File: src/rtl/uart_pkg.sv
// Shared definitions for the UART receive/transmit blocks: FSM state codes,
// parity mode constants and the bit-timer counter width helper.
package uart_pkg;

  // Receiver FSM state codes; kept as plain constants for legacy tooling.
  typedef logic [2:0] uart_state_t;

  localparam uart_state_t StIdle   = 3'd0;
  localparam uart_state_t StStart  = 3'd1;
  localparam uart_state_t StData   = 3'd2;
  localparam uart_state_t StParity = 3'd3;
  localparam uart_state_t StStop   = 3'd4;

  // Parity modes carried by the PARITY parameter.
  localparam int unsigned PAR_NONE = 0;
  localparam int unsigned PAR_ODD  = 1;
  localparam int unsigned PAR_EVEN = 2;

  // Width of a counter that must reach clks_per_bit - 1.
  function automatic int unsigned cnt_width(input int unsigned clks_per_bit);
    return (clks_per_bit > 1) ? int'($clog2(clks_per_bit)) : 1;
  endfunction

endpackage

File: src/rtl/uart_bit_timer.sv
// Bit-period timer: free-running counter with synchronous clear and a tick at
// either the half-bit or the full-bit terminal count. Shared with the TX side.
module uart_bit_timer
  import uart_pkg::*;
#(
  parameter int unsigned CLKS_PER_BIT = 5208
) (
  input  logic clk_i,
  input  logic rst_ni,
  input  logic clr_i,
  input  logic half_i,
  output logic tick_o
);

  localparam int unsigned CntW = cnt_width(CLKS_PER_BIT);
  localparam logic [CntW-1:0] FullTc = CntW'(CLKS_PER_BIT - 1);
  localparam logic [CntW-1:0] HalfTc = CntW'(CLKS_PER_BIT / 2 - 1);

  logic [CntW-1:0] cnt_q, cnt_d;

  // Terminal-count detect and next count.
  always_comb begin
    tick_o = (cnt_q == (half_i ? HalfTc : FullTc));
    cnt_d  = clr_i ? '0 : cnt_q + 1'b1;
  end

  // Counter register.
  always_ff @(posedge clk_i or negedge rst_ni) begin
    if (!rst_ni) begin
      cnt_q <= '0;
    end else begin
      cnt_q <= cnt_d;
    end
  end

endmodule

File: src/rtl/uart_rx_sampler.sv
// UART receive sampler/deserialiser. Detects a start bit on the synchronised
// line, rejects false starts, samples each bit at its centre (LSB first),
// checks optional parity and 1/2 stop bits, and emits a word with a one-cycle
// data_valid pulse plus sticky-until-next-frame error flags.
// Optional build macro: UART_RX_MAJORITY_VOTE_EN (3-sample majority vote per bit).
module uart_rx_sampler
  import uart_pkg::*;
#(
  parameter int unsigned CLKS_PER_BIT = 5208,
  parameter int unsigned DATA_BITS    = 8,
  parameter int unsigned PARITY       = 0,
  parameter int unsigned STOP_BITS    = 1
) (
  input  logic                 clk,
  input  logic                 reset,
  input  logic                 rx,
  output logic [DATA_BITS-1:0] data,
  output logic                 data_valid,
  output logic                 parity_err,
  output logic                 frame_err,
  output logic                 busy,
  output logic [3:0]           bit_idx
);

  localparam int unsigned ParBits = (PARITY != PAR_NONE) ? 1 : 0;
  localparam logic        ParOdd  = (PARITY == PAR_ODD);
  // bit_idx values seen just before the last data sample and last stop sample.
  localparam logic [3:0] LastDataIdx = 4'(DATA_BITS - 1);
  localparam logic [3:0] LastStopIdx = 4'(DATA_BITS + ParBits + STOP_BITS - 1);

  logic rx_meta_q, rx_s_q, rx_prev_q;
  logic rx_fall, samp, tick, timer_clr, timer_half;

  uart_state_t          state_q, state_d;
  logic [DATA_BITS-1:0] shift_q, shift_d;
  logic [DATA_BITS-1:0] data_q, data_d;
  logic [3:0]           bit_idx_q, bit_idx_d;
  logic                 perr_pend_q, perr_pend_d;
  logic                 ferr_pend_q, ferr_pend_d;
  logic                 dv_q, dv_d;
  logic                 perr_q, perr_d;
  logic                 ferr_q, ferr_d;

  // Two-flop synchroniser plus previous-value register for edge detection.
  always_ff @(posedge clk or negedge reset) begin
    if (!reset) begin
      rx_meta_q <= 1'b1;
      rx_s_q    <= 1'b1;
      rx_prev_q <= 1'b1;
    end else begin
      rx_meta_q <= rx;
      rx_s_q    <= rx_meta_q;
      rx_prev_q <= rx_s_q;
    end
  end

  assign rx_fall = rx_prev_q & ~rx_s_q;

`ifdef UART_RX_MAJORITY_VOTE_EN
  logic [1:0] hist_q;

  // Last two synchronised samples, so the vote sees target-2, target-1, target.
  always_ff @(posedge clk or negedge reset) begin
    if (!reset) begin
      hist_q <= 2'b11;
    end else begin
      hist_q <= {hist_q[0], rx_s_q};
    end
  end

  assign samp = (hist_q[1] & hist_q[0]) | (hist_q[1] & rx_s_q) | (hist_q[0] & rx_s_q);
`else
  assign samp = rx_s_q;
`endif

  // Counter held clear in IDLE so every state entry and every sample restarts it.
  assign timer_clr  = (state_q == StIdle) || tick;
  assign timer_half = (state_q == StStart);

  uart_bit_timer #(
    .CLKS_PER_BIT (CLKS_PER_BIT)
  ) u_bit_timer (
    .clk_i  (clk),
    .rst_ni (reset),
    .clr_i  (timer_clr),
    .half_i (timer_half),
    .tick_o (tick)
  );

  // Frame FSM: next state, shift register and output staging.
  always_comb begin
    state_d     = state_q;
    shift_d     = shift_q;
    bit_idx_d   = bit_idx_q;
    perr_pend_d = perr_pend_q;
    ferr_pend_d = ferr_pend_q;
    data_d      = data_q;
    dv_d        = 1'b0;
    perr_d      = perr_q;
    ferr_d      = ferr_q;

    case (state_q)
      StIdle: begin
        // A line held low (break) produces no edge and stays here.
        if (rx_fall) begin
          state_d = StStart;
        end
      end

      StStart: begin
        if (tick) begin
          if (samp) begin
            // False start: leave every visible output untouched.
            state_d = StIdle;
          end else begin
            state_d     = StData;
            bit_idx_d   = '0;
            perr_pend_d = 1'b0;
            ferr_pend_d = 1'b0;
          end
        end
      end

      StData: begin
        if (tick) begin
          shift_d   = {samp, shift_q[DATA_BITS-1:1]};
          bit_idx_d = bit_idx_q + 4'd1;
          if (bit_idx_q == LastDataIdx) begin
            state_d = (ParBits != 0) ? StParity : StStop;
          end
        end
      end

      StParity: begin
        if (tick) begin
          bit_idx_d   = bit_idx_q + 4'd1;
          perr_pend_d = ((^shift_q) ^ samp) != ParOdd;
          state_d     = StStop;
        end
      end

      StStop: begin
        if (tick) begin
          bit_idx_d = bit_idx_q + 4'd1;
          if (!samp) begin
            ferr_pend_d = 1'b1;
          end
          if (bit_idx_q == LastStopIdx) begin
            // Straight back to IDLE so a start bit right after the stop is caught.
            state_d = StIdle;
            data_d  = shift_q;
            dv_d    = 1'b1;
            perr_d  = perr_pend_q;
            ferr_d  = ferr_pend_q | ~samp;
          end
        end
      end

      default: begin
        state_d = StIdle;
      end
    endcase
  end

  // FSM and output registers.
  always_ff @(posedge clk or negedge reset) begin
    if (!reset) begin
      state_q     <= StIdle;
      shift_q     <= '0;
      bit_idx_q   <= '0;
      perr_pend_q <= 1'b0;
      ferr_pend_q <= 1'b0;
      data_q      <= '0;
      dv_q        <= 1'b0;
      perr_q      <= 1'b0;
      ferr_q      <= 1'b0;
    end else begin
      state_q     <= state_d;
      shift_q     <= shift_d;
      bit_idx_q   <= bit_idx_d;
      perr_pend_q <= perr_pend_d;
      ferr_pend_q <= ferr_pend_d;
      data_q      <= data_d;
      dv_q        <= dv_d;
      perr_q      <= perr_d;
      ferr_q      <= ferr_d;
    end
  end

  assign data       = data_q;
  assign data_valid = dv_q;
  assign parity_err = perr_q;
  assign frame_err  = ferr_q;
  assign busy       = (state_q != StIdle);
  assign bit_idx    = bit_idx_q;

endmodule

File: config.mk
export PLATFORM = ihp-sg13g2
export DESIGN_NAME = uart_rx_sampler
export DESIGN_NICKNAME = d
export VERILOG_FILES = /design/src/rtl/uart_pkg.sv /design/src/rtl/uart_bit_timer.sv /design/src/rtl/uart_rx_sampler.sv
export SDC_FILE = /design/constraint.sdc
export NUM_CORES = 1
export LEC_CHECK = 0
export BUFFER_PORTS_ARGS = -buffer_cell sg13g2_buf_4
export CAP_MARGIN = 20
export CORE_MARGIN = 24
export CORE_UTILIZATION = 53
export CTS_CLUSTER_SIZE = 7
export DETAILED_ROUTE_END_ITERATION = 10
export GPL_TIMING_DRIVEN = 0
export PLACE_DENSITY = 0.85
export REMOVE_ABC_BUFFERS = 1
export SLEW_MARGIN = 20
export SYNTH_ARGS = -nofsm -noshare
export SYNTH_HDL_FRONTEND = slang
export SYNTH_SLANG_ARGS = --single-unit
File: constraint.sdc
create_clock -name clk -period 1.2 [get_ports clk]
set_input_delay 0.18 -clock clk [delete_from_list [all_inputs] [get_ports clk]]
set_output_delay 0.18 -clock clk [all_outputs]
set_load 0.03 [all_outputs]
After elaboration in Yosys (flattened, before gate mapping)
Cells that the tools add are included.
{"block": "word_totals", "regBits": 44}
{"block": "op_classes", "addsub": 2, "n_eq_ne": 17, "mux": 25, "n_bitwise": 4, "reduce_logical": 14}
{"operator": "$mux 13", "n": 2}
{"operator": "$mux 3", "n": 7}
{"operator": "$ne 2x2->1 const B", "n": 9}
{"operator": "$pmux 3 s5", "n": 1}
{"operator": "$add 13x1->13 const B", "n": 1}
{"operator": "$eq 13x13->1", "n": 1}
{"operator": "$mux 4", "n": 3}
{"operator": "$mux 1", "n": 8}
{"operator": "$pmux 4 s2", "n": 1}
{"operator": "$reduce_and 4->1", "n": 2}
{"operator": "$reduce_xor 8->1", "n": 1}
{"operator": "$reduce_and 7->1", "n": 1}
{"operator": "$eq 3x2->1 const B", "n": 2}
{"operator": "$reduce_bool 2->1", "n": 3}
{"operator": "$reduce_and 5->1", "n": 1}
{"operator": "$add 4x1->4 const B", "n": 1}
{"operator": "$eq 4x3->1 const B", "n": 1}
{"operator": "$eq 4x4->1 const B", "n": 1}
{"operator": "$pmux 1 s2", "n": 2}
{"operator": "$eq 3x1->1 const B", "n": 1}
{"operator": "$eq 3x3->1 const B", "n": 1}
{"operator": "$logic_not 3->1", "n": 1}
{"operator": "$reduce_and 3->1", "n": 1}
{"operator": "$reduce_bool 3->1", "n": 1}
{"operator": "9 further kinds", "n": 9}

Depth between registers and ports, before layout
Gate-level depths: netlist (run 1).
{"block": "depth", "word_depth": 5, "depth_mapped": 8, "depth_no_buf": 6}

Modules after synthesis
A second synthesis (run 1) with hierarchy kept.
{"block": "hier_totals", "hier_cells": 185, "area_unflattened_um2": 3695.9}
{"module": "uart_rx_sampler", "instances": 1, "cells_per_inst": 116, "area_per_inst_um2": 2518.3, "seq_area_each_um2": 1518.7}
{"module": "uart_bit_timer", "instances": 1, "cells_per_inst": 69, "area_per_inst_um2": 1177.5, "seq_area_each_um2": 636.9}

Worst setup path after synthesis (run 1)
No wires, ideal clock.
{"block": "synth_path", "path_type": "register to register", "start": "register state_q[0]", "end": "register data_q[0], in the netlist data[0]", "setup_time_ns": 0.119, "arrival_ns": 1.201, "slack_ns": -0.121, "stages_incl_launch_ff": 9, "path_buffers": 2, "synth_period_minus_slack_ns": 1.321, "path_cell_list": "dfrbpq_1 -> buf_16 -> nor2b_2 -> nand2b_2 -> mux2_2 -> and2_2 -> nand4_1 -> buf_8 -> mux2_1"}
{"block": "synth_via", "elab_chain_len": 4}
{"element": "start: declaration", "line": "uart_rx_sampler.sv:34", "text": "uart_state_t state_q, state_d;"}
{"element": "start signal: assignment", "line": "uart_rx_sampler.sv:168", "text": "state_q <= StIdle;"}
{"element": "start signal: assignment", "line": "uart_rx_sampler.sv:178", "text": "state_q <= state_d;"}
{"element": "$eq 3x1->1", "line": "uart_rx_sampler.sv:78", "text": "assign timer_half = (state_q == StStart);"}
{"element": "$mux 13", "line": "uart_bit_timer.sv:23", "text": "tick_o = (cnt_q == (half_i ? HalfTc : FullTc));"}
{"element": "$eq 13x13->1", "line": "uart_bit_timer.sv:23"}
{"element": "$reduce_and 3->1 (no line) (*)"}
{"element": "end signal: assignment", "line": "uart_rx_sampler.sv:183", "text": "data_q <= data_d;"}
{"element": "end: declaration", "line": "uart_rx_sampler.sv:36", "text": "logic [DATA_BITS-1:0] data_q, data_d;"}
Mark *: on every way between the ends. The rest lies on a longest branch, timed or not.
A chain may end at the register's enable or synchronous reset.

Worst setup path after layout (run 1)
{"block": "layout_path", "start": "register u_bit_timer.cnt_q[4]", "end": "register data_q[5], in the netlist data[5]"}
{"block": "layout_via", "elab_chain_len": 2}
{"element": "start: declaration", "line": "uart_bit_timer.sv:19", "text": "logic [CntW-1:0] cnt_q, cnt_d;"}
{"element": "start signal: assignment", "line": "uart_bit_timer.sv:32", "text": "cnt_q <= cnt_d;"}
{"element": "$eq 13x13->1", "line": "uart_bit_timer.sv:23"}
{"element": "$reduce_and 3->1 (no line)"}
No other way between the ends.

==> impl_results.md, run 1 <==
* Status: finished with violations
* Failing checks: setup timing
* Crit. End Element: register
* Max-cap violations at 0
* Via/cell ratio at 6.37
* Setup TNS at -2150 ps
* Final net count at 283
* Slowest cell on the critical path: dfrbpq_2
* TritonCTS Buffers at 9
* DRT Pass-1 Iters at 4
* Clock share of power at 0.189
* Vias in the first global route at 1698
* Seq pwr share at 0.668
* Arrival @ worst endpoint at 1460 ps
* Lkg Pwr at 166 nW
* Worst Path Required at 1300 ps
* Switching power share of the total at 0.189
* Remaining antenna violation count at 0
* Final setup slack of the worst path at -160 ps
* Total power after layout at 3.21 mW
* Startpoint types: register
* Relative slew slack at 0.871
* Dpl hpwl at 4.30 mm
* Starting Density at 0.569
* Internal cell power at 2.61 mW
* Clk_skew at 8.35 ps
* Crit-path max cell delay at 200 ps
* Post-CTS Hold Buffers at 0
* Total congestion overflow at 0
* Syn. warnings at 1
* Logic pwr share at 0.143
* CP Cell Sequence: nand2b_1 > nor4_2 > mux2_2 > and2_2 > nand4_1 > buf_4 > mux2_1
* WL per Instance at 27.4 µm
* Largest net degree at the start of global routing at 9
* Clock Tree Root: buf_4
* Final Max Slew Viols at 0
* Post-Syn Area per Cell at 20.0 µm²
* WHS at 73.1 ps
* Mapped Area at 0.00384 mm²
* Yosys cell types at 31
* Boundary Pins at 19
* Skew-Pair Late Insertion Delay at 230 ps
* Fmax at 736 MHz
* CTS clk-pin slew, worst paths at 40 ps
* Kind of critical path: register to register
* Unrepaired setup endpoints after global routing: yes
* CTS tree: built
* Die area at 0.0177 mm²
* Drt total wl at 7.71 mm
* Tapcells at 0
* Number of clock sinks at 44
* Flops & latches, synth at 44
* DR vias at 1796
* Gate Count Post-Synth at 192
* DRC violation count after routing at 0
* Fillers at 247
* Min Tclk post-route at 1360 ps
* Worst hold-check path type: input port to register
* Die Width at 133 µm
* Area grow syn2layout at 25.5%
* Period utilization at 1.13
* Max-fanout violation count at 0
* Final hold vios at 0
* Slew at the pin closest to its max-slew limit at 324 ps
* Routability Congestion at 0.481
* Pwr Density at 668 mW/mm²
* Maximum clock path buffer count at 2
* Final Setup Violations at 21
* CORE AREA at 0.00674 mm²
* Cells after DPL at 216
* Final Core Density at 0.714
* First-pass GRT wire length at 11.2 mm
* Layout Cells excl Fill at 282
* Gr usage total at 0.0560
* Antenna Cells at 0
* Num rows at 21
* Psw at 0.608 mW
* Worst-path fanout max at 8
* I/O Buffers at 18
* VDD IR max at 3520 µV
* Share of post-route cells with drive strength above 1 at 0.270
* Starting DRT DRC Count at 141
* H-tree Lvls at 3
* Seq/Total Area, Yosys at 0.562
* Initial antenna violation count at 0
* Die Span Y at 133 µm
## cell type report
class	instances	area [µm²]	area share
inverter	6	34.5	0.00716
multi-input combinational	135	1570	0.325
sequential	44	2180	0.452
timing repair buffer	84	884	0.184
clock buffer	9	131	0.0271
clock inverter	4	21.8	0.00452
## power by group through the flow
| stage | sequential [mW] | combinational, mW | clock, mW |
|---|---|---|---|
| 6_report | 2.15 | 0.458 | 0.608 |
| 2_1_floorplan | 2.15 | 0.147 | 0 |
| 3_3_place_gp | 2.17 | 0.191 | 0 |
| 4_1_cts | 2.14 | 0.351 | 0.611 |
| 3_5_place_dp | 2.16 | 0.224 | 0 |
| 5_1_grt | 2.15 | 0.493 | 0.679 |
## kinds of logic after synthesis
kind of cell / Yosys count / share of synthesized area
AOI/OAI and AO/OA: 16 / 0.0388
xor gates and xnor gates: 20 / 0.0757
buffers and inverters: 13 / 0.0416
DFF: 44 / 0.562
muxes: 18 / 0.0856
and+or+nand+nor: 81 / 0.196
## worst paths after layout
path                       depth (start not counted)  slack (ps)         end            startpoint
max                                                7        -160     data[5]  u_bit_timer.cnt_q[4]
min                                                2          70   rx_meta_q                    rx
max reg2reg                                        7        -160     data[5]  u_bit_timer.cnt_q[4]
min reg2reg                                        0         200      rx_s_q             rx_meta_q
max in group asynchronous                          3         570  bit_idx[2]                 reset
min in group asynchronous                          2         310  shift_q[6]                 reset
## flip-flops by register name (all words and copies together) (netlist names)
| register | flops |
|---|---|
| state_q | 3 |
| frame_err | 1 |
| ferr_pend_q | 1 |
| rx_s_q | 1 |
| rx_prev_q | 1 |
| u_bit_timer.cnt_q | 13 |
| data_valid | 1 |
| perr_pend_q | 1 |
| bit_idx | 4 |
| parity_err | 1 |
| shift_q | 8 |
| rx_meta_q | 1 |
| data | 8 |
## metal layers
layer,GRT usage,vias to the layer above,wire [µm]
Metal5,0,-,0
Metal1,-,867,-
Metal3,0.0763,110,2920
Metal2,0.156,819,4010
Metal4,0.00104,0,787
## cells in the mapped netlist, drive strengths merged
cell / instances / area, µm²
inv: 6 / 32.7
xor2: 7 / 102
o21ai: 12 / 109
nor3: 3 / 34.5
mux2: 18 / 328
nand4: 3 / 32.7
nand2b: 11 / 105
and4: 2 / 29.0
a22oi: 2 / 21.7
xnor2: 13 / 189
nor2b: 3 / 30.8
buf: 7 / 127
a21oi: 2 / 18.1
nor4: 3 / 43.5
dfrbpq: 44 / 2160
nor2: 21 / 152
or4: 3 / 43.5
nand3: 13 / 118
or2: 2 / 18.1
and3: 2 / 25.4
nand2: 11 / 79.8
and2: 4 / 39.9
## per-stage QoR
stage / area [µm²] / setup slack, ps
6_report: 4810 / -160
4_1_cts: 4610 / -49.3
3_5_place_dp: 4060 / -522
3_3_place_gp: 3970 / -730
5_1_grt: 4810 / -238
2_1_floorplan: 3710 / -426
## worst max-delay path: cells and delay by family (launching register included)
family,cells,cell delay [ps]
buffers and inverters,1,160
flip-flops,1,200
multiplexers,2,320
AND/OR/NAND/NOR,4,550
## cells in the final DEF (no fill, tap or decap), drive strengths merged, types with 4 or more instances in the layout
cell type and instances:
o21ai 12, and2 4, xnor2 13, buf 93, xor2 7, mux2 18, inv 10, nand2b 11
dfrbpq 44, nand2 11, nand3 13, nor2 21
## repair_timing
item,in CTS,in global routing
pin swaps,11,12
setup buffers,41,19
endpoints found under the hold margin,0,0
setup endpoints to repair,39,39
resized for setup,27,24
Note: power is estimated with default switching activity, not from simulation.
==> run 2: changes to the inputs <==
--- a/config.mk
+++ b/config.mk
@@ -5,14 +5,15 @@
 export SDC_FILE = /design/constraint.sdc
 export NUM_CORES = 1
 export LEC_CHECK = 0
+export ABC_AREA = 1
 export BUFFER_PORTS_ARGS = -buffer_cell sg13g2_buf_4
 export CAP_MARGIN = 20
 export CORE_MARGIN = 24
-export CORE_UTILIZATION = 53
+export CORE_UTILIZATION = 52
 export CTS_CLUSTER_SIZE = 7
 export DETAILED_ROUTE_END_ITERATION = 10
 export GPL_TIMING_DRIVEN = 0
-export PLACE_DENSITY = 0.85
+export PLACE_DENSITY = 0.83
 export REMOVE_ABC_BUFFERS = 1
 export SLEW_MARGIN = 20
 export SYNTH_ARGS = -nofsm -noshare
==> impl_results.md, run 2 <==
* Final Core Density at 0.744 (was 0.714)
* WL per Instance at 24.6 µm (was 27.4 µm)
* Synth area leaders: dfrbpq_1 (57%), nand2_1 (8.4%), o21ai_1 (6.4%) (was dfrbpq_1 (56%), mux2_1 (8.0%), xnor2_1 (4.9%))
* Remaining antenna violation count at 0 (unchanged)
* Starting Density at 0.561 (was 0.569)
* Worst hold-check path type: input port to register (unchanged)
* Skew-Pair Late Insertion Delay at 230 ps (about the same)
* Total congestion overflow at 0 (unchanged)
* CTS tree: built (unchanged)
* Die Span Y at 134 µm (was 133 µm)
* DRT Pass-1 Iters at 4 (unchanged)
* Min Tclk post-route at 1370 ps (was 1360 ps)
* Setup TNS at -3650 ps (was -2150 ps)
* Boundary Pins at 19 (unchanged)
* Initial antenna violation count at 0 (unchanged)
* Max-fanout violation count at 0 (unchanged)
* DRC violation count after routing at 0 (unchanged)
* Area grow syn2layout at 32.7% (was 25.5%)
* Largest net degree at the start of global routing at 9 (unchanged)
* I/O Buffers at 18 (unchanged)
* Seq/Total Area, Yosys at 0.567 (was 0.562)
* Slew at the pin closest to its max-slew limit at 412 ps (was 324 ps)
* Die area at 0.0178 mm² (was 0.0177 mm²)
* Antenna Cells at 0 (unchanged)
* Num rows at 21 (unchanged)
* Post-Place Setup Slack at -487 ps (was -522 ps)
* Starting DRT DRC Count at 147 (was 141)
* Vias in the first global route at 1867 (was 1698)
* Unrepaired setup endpoints after global routing: yes (unchanged)
* Worst Path Required at 1300 ps (about the same)
* Synth top area share at 0.567 (was 0.562)
* Mapped Area at 0.00380 mm² (was 0.00384 mm²)
* Most common cell after layout, fill and taps aside: buf_1 (unchanged)
* Cell taking the most area after synthesis: dfrbpq_1 (unchanged)
* Max-cap violations at 0 (unchanged)
* Die Width at 134 µm (was 133 µm)
* Syn. warnings at 1 (unchanged)
* Gr usage total at 0.0573 (was 0.0560)
* Gate Count Post-Synth at 238 (was 192)
* Final Setup Violations at 39 (was 21)
* Final hold vios at 0 (unchanged)
* Yosys cell types at 27 (was 31)
* Failing checks: setup timing (unchanged)
* Clock Tree Root: buf_4 (unchanged)
* DR vias at 2005 (was 1796)
* Metal2 WL at 4.44 mm (was 4.01 mm)
* Largest register FFs at 13 (unchanged)
* Startpoint types: register (unchanged)
* Crit. End Element: register (unchanged)
* Final Max Slew Viols at 0 (unchanged)
* CTS clk-pin slew, worst paths at 40 ps (about the same)
* Most frequent cells in the layout: buf_1 (46), dfrbpq_1 (38), inv_1 (34) (was buf_1 (48), dfrbpq_1 (32), buf_4 (30))
* Post-Syn Area per Cell at 16.0 µm² (was 20.0 µm²)
* Period utilization at 1.14 (was 1.13)
* Largest Register: u_bit_timer.cnt_q (unchanged)
* Flops & latches, synth at 44 (unchanged)
* Pwr Density at 806 mW/mm² (was 668 mW/mm²)
* Fmax at 730 MHz (was 736 MHz)
* Share of post-route cells with drive strength above 1 at 0.299 (was 0.270)
* Relative slew slack at 0.836 (was 0.871)
* Kind of critical path: register to register (unchanged)
* Final net count at 332 (was 283)
* H-tree Lvls at 3 (unchanged)
* Worst-path fanout max at 3 (was 8)
* DR WL Metal4 at 519 µm (was 787 µm)
* Routability Congestion at 0.482 (was 0.481)
* Top FF cell, synth: dfrbpq_1 (unchanged)
* CORE AREA at 0.00678 mm² (was 0.00674 mm²)
* Drt total wl at 8.13 mm (was 7.71 mm)
* Number of clock sinks at 44 (unchanged)
* Tapcells at 0 (unchanged)
* Lkg Pwr at 154 nW (was 166 nW)
* Dpl hpwl at 4.30 mm (about the same)
* Arrival @ worst endpoint at 1470 ps (was 1460 ps)
* First-pass GRT wire length at 11.4 mm (was 11.2 mm)
* Clk_skew at 6.97 ps (was 8.35 ps)
* TritonCTS Buffers at 9 (unchanged)
* Final setup slack of the worst path at -170 ps (was -160 ps)
* Status: finished with violations (unchanged)
* VDD IR max at 8500 µV (was 3520 µV)
* Post-CTS Hold Buffers at 0 (unchanged)
* Metal3 WL at 3.18 mm (was 2.92 mm)
* Maximum clock path buffer count at 2 (unchanged)
* Top cells by count, synth: dfrbpq_1 (44), nand2_1 (44), inv_1 (32) (was dfrbpq_1 (44), nor2_1 (21), mux2_1 (17))
* Via/cell ratio at 6.06 (was 6.37)
==> run 2: changes by cell type after synthesis, sizes merged, moves of 7 or more <==
cell    change
nand2b      -7
mux2       -18
nor3       +14
nand2      +39
xnor2       -8
inv        +28
o21ai      +15
==> run 2: timing repair <==
item,in CTS,in global routing
endpoints found under the setup margin,41,42
pin swaps,13,12
resized for setup,34,40
setup buffers,52,15
==> run 2: worst max-delay path, stage by stage (launching register included) <==
cell and delay [ps]:
dfrbpq_2 210, inv_4 30, nor2_2 60, nand2_2 80, inv_2 60, nand2_2 50
o21ai_1 160, nand3_1 150, buf_1 100, buf_1 80, nand2_2 60, nand3_1 150
nand2_2 70
==> run 2: cell type report <==
cell class	instances	area, µm²
Sequential cell	44	2170
Fill cell	251	1730
Multi-Input combinational cell	156	1550
Timing Repair Buffer	84	978
Inverter	34	200
Clock buffer	9	131
Clock inverter	4	21.8
==> run 2: kinds of logic (layout without fill, tap and decap cells) <==
group / Yosys count / count (layout) / synth area share
AND/OR/NAND/NOR: 116 / 116 / 0.258
flip-flops: 44 / 44 / 0.567
XOR/XNOR: 7 / 7 / 0.0267
AO/OA/AOI/OAI: 33 / 33 / 0.0821
buffers and inverters: 38 / 131 / 0.0668
==> run 2: metrics by stage <==
stage	hold slack [ps]	cells	power, mW	instance area [µm²]
final	64.1	331	4.07	5050
after global routing	36.2	331	4.22	5050
after CTS	51.7	322	3.62	4750
after detailed placement	184	267	2.78	4110
after global placement	185	252	2.74	4000
after floorplan	184	234	2.60	3740
==> run 2: routing by layer <==
layer	track usage	share of wire	vias to the layer above
Metal4	0.00130	0.064	0
Metal1	-	-	982
Metal2	0.155	0.55	928
Metal3	0.0814	0.39	95
Metal5	0	0	-
==> run 2: report_power, final <==
| group | total [mW] | switching [mW] | internal (mW) |
|---|---|---|---|
| combinational | 1.26 | 0.662 | 0.596 |
| clock | 0.615 | 0.329 | 0.286 |
| sequential | 2.20 | 0.0594 | 2.14 |
| total | 4.07 | 1.05 | 3.02 |
==> run 2: final timing paths <==
kind / slack, ps / depth (start not counted) / endpoint / from
min in group asynchronous: 270 / 2 / u_bit_timer.cnt_q[6] / reset
hold reg to reg: 200 / 0 / rx_s_q / rx_meta_q
setup / recovery: -170 / 12 / state_q[0] / state_q[0]
hold / removal: 60 / 2 / rx_meta_q / rx
setup reg to reg: -170 / 12 / state_q[0] / state_q[0]
max in group asynchronous: 380 / 4 / state_q[0] / reset
==> run 3: changes to the inputs <==
--- a/config.mk
+++ b/config.mk
@@ -15,6 +15,8 @@
 export GPL_TIMING_DRIVEN = 0
 export PLACE_DENSITY = 0.83
 export REMOVE_ABC_BUFFERS = 1
+export SKIP_CTS_REPAIR_TIMING = 1
+export SKIP_LAST_GASP = 1
 export SLEW_MARGIN = 20
 export SYNTH_ARGS = -nofsm -noshare
 export SYNTH_HDL_FRONTEND = slang
==> impl_results.md, run 3 (synthesis gave the netlist of run 2 again) <==
* Remaining antenna violation count at 0 (unchanged)
* Cells after DPL at 267 (unchanged)
* Final hold vios at 0 (unchanged)
* Final setup slack of the worst path at -186 ps (was -170 ps)
* I/O Buffers at 18 (unchanged)
* Period utilization at 1.16 (was 1.14)
* Die Span Y at 134 µm (unchanged)
* Setup TNS at -4850 ps (was -3650 ps)
* Final Max Slew Viols at 0 (unchanged)
* Startpoint types: register (unchanged)
* Tapcells at 0 (unchanged)
* Psw at 0.872 mW (was 1.05 mW)
* Largest register FFs at 13 (unchanged)
* WL per Instance at 21.8 µm (was 24.6 µm)
* CTS clk-pin slew, worst paths at 50 ps (was 40 ps)
* Clock Tree Root: buf_4 (unchanged)
* Crit. End Element: register (unchanged)
* Max-fanout violation count at 0 (unchanged)
* Maximum clock path buffer count at 2 (unchanged)
* First-pass GRT wire length at 9.59 mm (was 11.4 mm)
* Worst Path Required at 1320 ps (was 1300 ps)
* Die Width at 134 µm (unchanged)
* Routability Congestion at 0.482 (unchanged)
* Starting Density at 0.561 (unchanged)
* Share of post-route cells with drive strength above 1 at 0.258 (was 0.299)
* Clk_skew at 5.81 ps (was 6.97 ps)
* Total power after layout at 3.80 mW (was 4.07 mW)
* DR WL Metal4 at 312 µm (was 519 µm)
* Starting DRT DRC Count at 96 (was 147)
* Max-cap violations at 0 (unchanged)
* Number of clock sinks at 44 (unchanged)
* Post-Place Setup Slack at -487 ps (unchanged)
* Logic pwr share at 0.261 (was 0.309)
* Worst-path fanout max at 5 (was 3)
* Num rows at 21 (unchanged)
* Worst hold-check path type: input port to register (unchanged)
* Final Setup Violations at 40 (was 39)
* Skew-Pair Late Insertion Delay at 230 ps (about the same)
* DRT Pass-1 Iters at 4 (unchanged)
* Relative slew slack at 0.877 (was 0.836)
* Most frequent cells in the layout: dfrbpq_1 (39), inv_1 (34), nand2_1 (33) (was buf_1 (46), dfrbpq_1 (38), inv_1 (34))
* Most common cell after layout, fill and taps aside: dfrbpq_1 (was buf_1)
* Arrival @ worst endpoint at 1500 ps (was 1470 ps)
* Total congestion overflow at 0 (unchanged)
* Unrepaired setup endpoints after global routing: yes (unchanged)
* Min Tclk post-route at 1390 ps (was 1370 ps)
* Switching power share of the total at 0.229 (was 0.258)
* Drt total wl at 6.76 mm (was 8.13 mm)
* Area grow syn2layout at 26.3% (was 32.7%)
* Lkg Pwr at 164 nW (was 154 nW)
* Boundary Pins at 19 (unchanged)
* H-tree Lvls at 3 (unchanged)
* Via/cell ratio at 5.80 (was 6.06)
* VDD IR max at 11800 µV (was 8500 µV)
* Layout Cells excl Fill at 310 (was 331)
* Seq pwr share at 0.580 (was 0.540)
* Dpl hpwl at 4.30 mm (unchanged)
* Antenna Cells at 0 (unchanged)
* Fmax at 721 MHz (was 730 MHz)
* Die area at 0.0178 mm² (unchanged)
* Internal cell power at 2.93 mW (was 3.02 mW)
* Initial antenna violation count at 0 (unchanged)
* DRC violation count after routing at 0 (unchanged)
* Metal3 WL at 2.77 mm (was 3.18 mm)
* Metal2 WL at 3.65 mm (was 4.44 mm)
* Kind of critical path: register to register (unchanged)
* Largest net degree at the start of global routing at 9 (unchanged)
* Final net count at 311 (was 332)
* Gr usage total at 0.0477 (was 0.0573)
* DR vias at 1798 (was 2005)
* Pwr Density at 792 mW/mm² (was 806 mW/mm²)
* Clock share of power at 0.159 (was 0.151)
* Vias in the first global route at 1682 (was 1867)
* Slew at the pin closest to its max-slew limit at 308 ps (was 412 ps)
* Failing checks: setup timing (unchanged)
* Largest Register: u_bit_timer.cnt_q (unchanged)
* CTS tree: built (unchanged)
* TritonCTS Buffers at 9 (unchanged)
* Status: finished with violations (unchanged)
* CORE AREA at 0.00678 mm² (unchanged)
run 3: changes by cell type in the layout (fill, tap and decap cells not counted), sizes merged:
cell	change
buf	-21
run 3: power by group through the flow:
stage               combinational [mW]  sequential (mW)  clock (mW)
finish                           0.994             2.21       0.603
global placement                 0.526             2.21           0
floorplan                        0.401             2.20           0
global route                      1.07             2.22       0.679
CTS                              0.569             2.19       0.620
detailed placement               0.568             2.21           0
run 3: layer usage:
metal   track usage  vias to the layer above  part of all wire
Metal1            -                      942                 -
Metal5            0                        -            0.0043
Metal3       0.0750                       57              0.41
Metal4            0                        3             0.046
Metal2        0.121                      796              0.54
run 3: layout make-up:
cell class	count	area, µm²
Clock buffer	9	131
Clock inverter	4	21.8
Fill cell	281	1980
Inverter	34	200
Multi-Input combinational cell	156	1470
Sequential cell	44	2160
Timing Repair Buffer	63	815
run 3: critical path: stages, from the launching register on:
cell and delay (ps):
dfrbpq_2 210, inv_4 30, nor2_2 80, nand2_2 110, inv_2 50, nand2_2 40, o21ai_1 150, buf_1 110
nand2_2 70, buf_1 90, nor2_2 80, buf_2 100, and2_1 80, nand2_1 50, nand2_1 30
run 3: metrics by stage:
step                      cell area [µm²]  hold WS, ps   util
after floorplan                      3740          184      -
after global placement               4000          185  0.590
after detailed placement             4110          184  0.606
after CTS                            4260         51.7  0.629
after global routing                 4800         36.0  0.708
final                                4800         66.3  0.708
run 3: path summary, 6_finish.rpt:
path,depth (start not counted),from,slack [ps],end
max in group asynchronous,4,reset,400,shift_q[2]
setup reg to reg,14,state_q[0],-190,perr_pend_q
setup / recovery,14,state_q[0],-190,perr_pend_q
hold / removal,2,rx,70,rx_meta_q
hold reg to reg,0,rx_meta_q,200,rx_s_q
min in group asynchronous,2,reset,270,u_bit_timer.cnt_q[6]
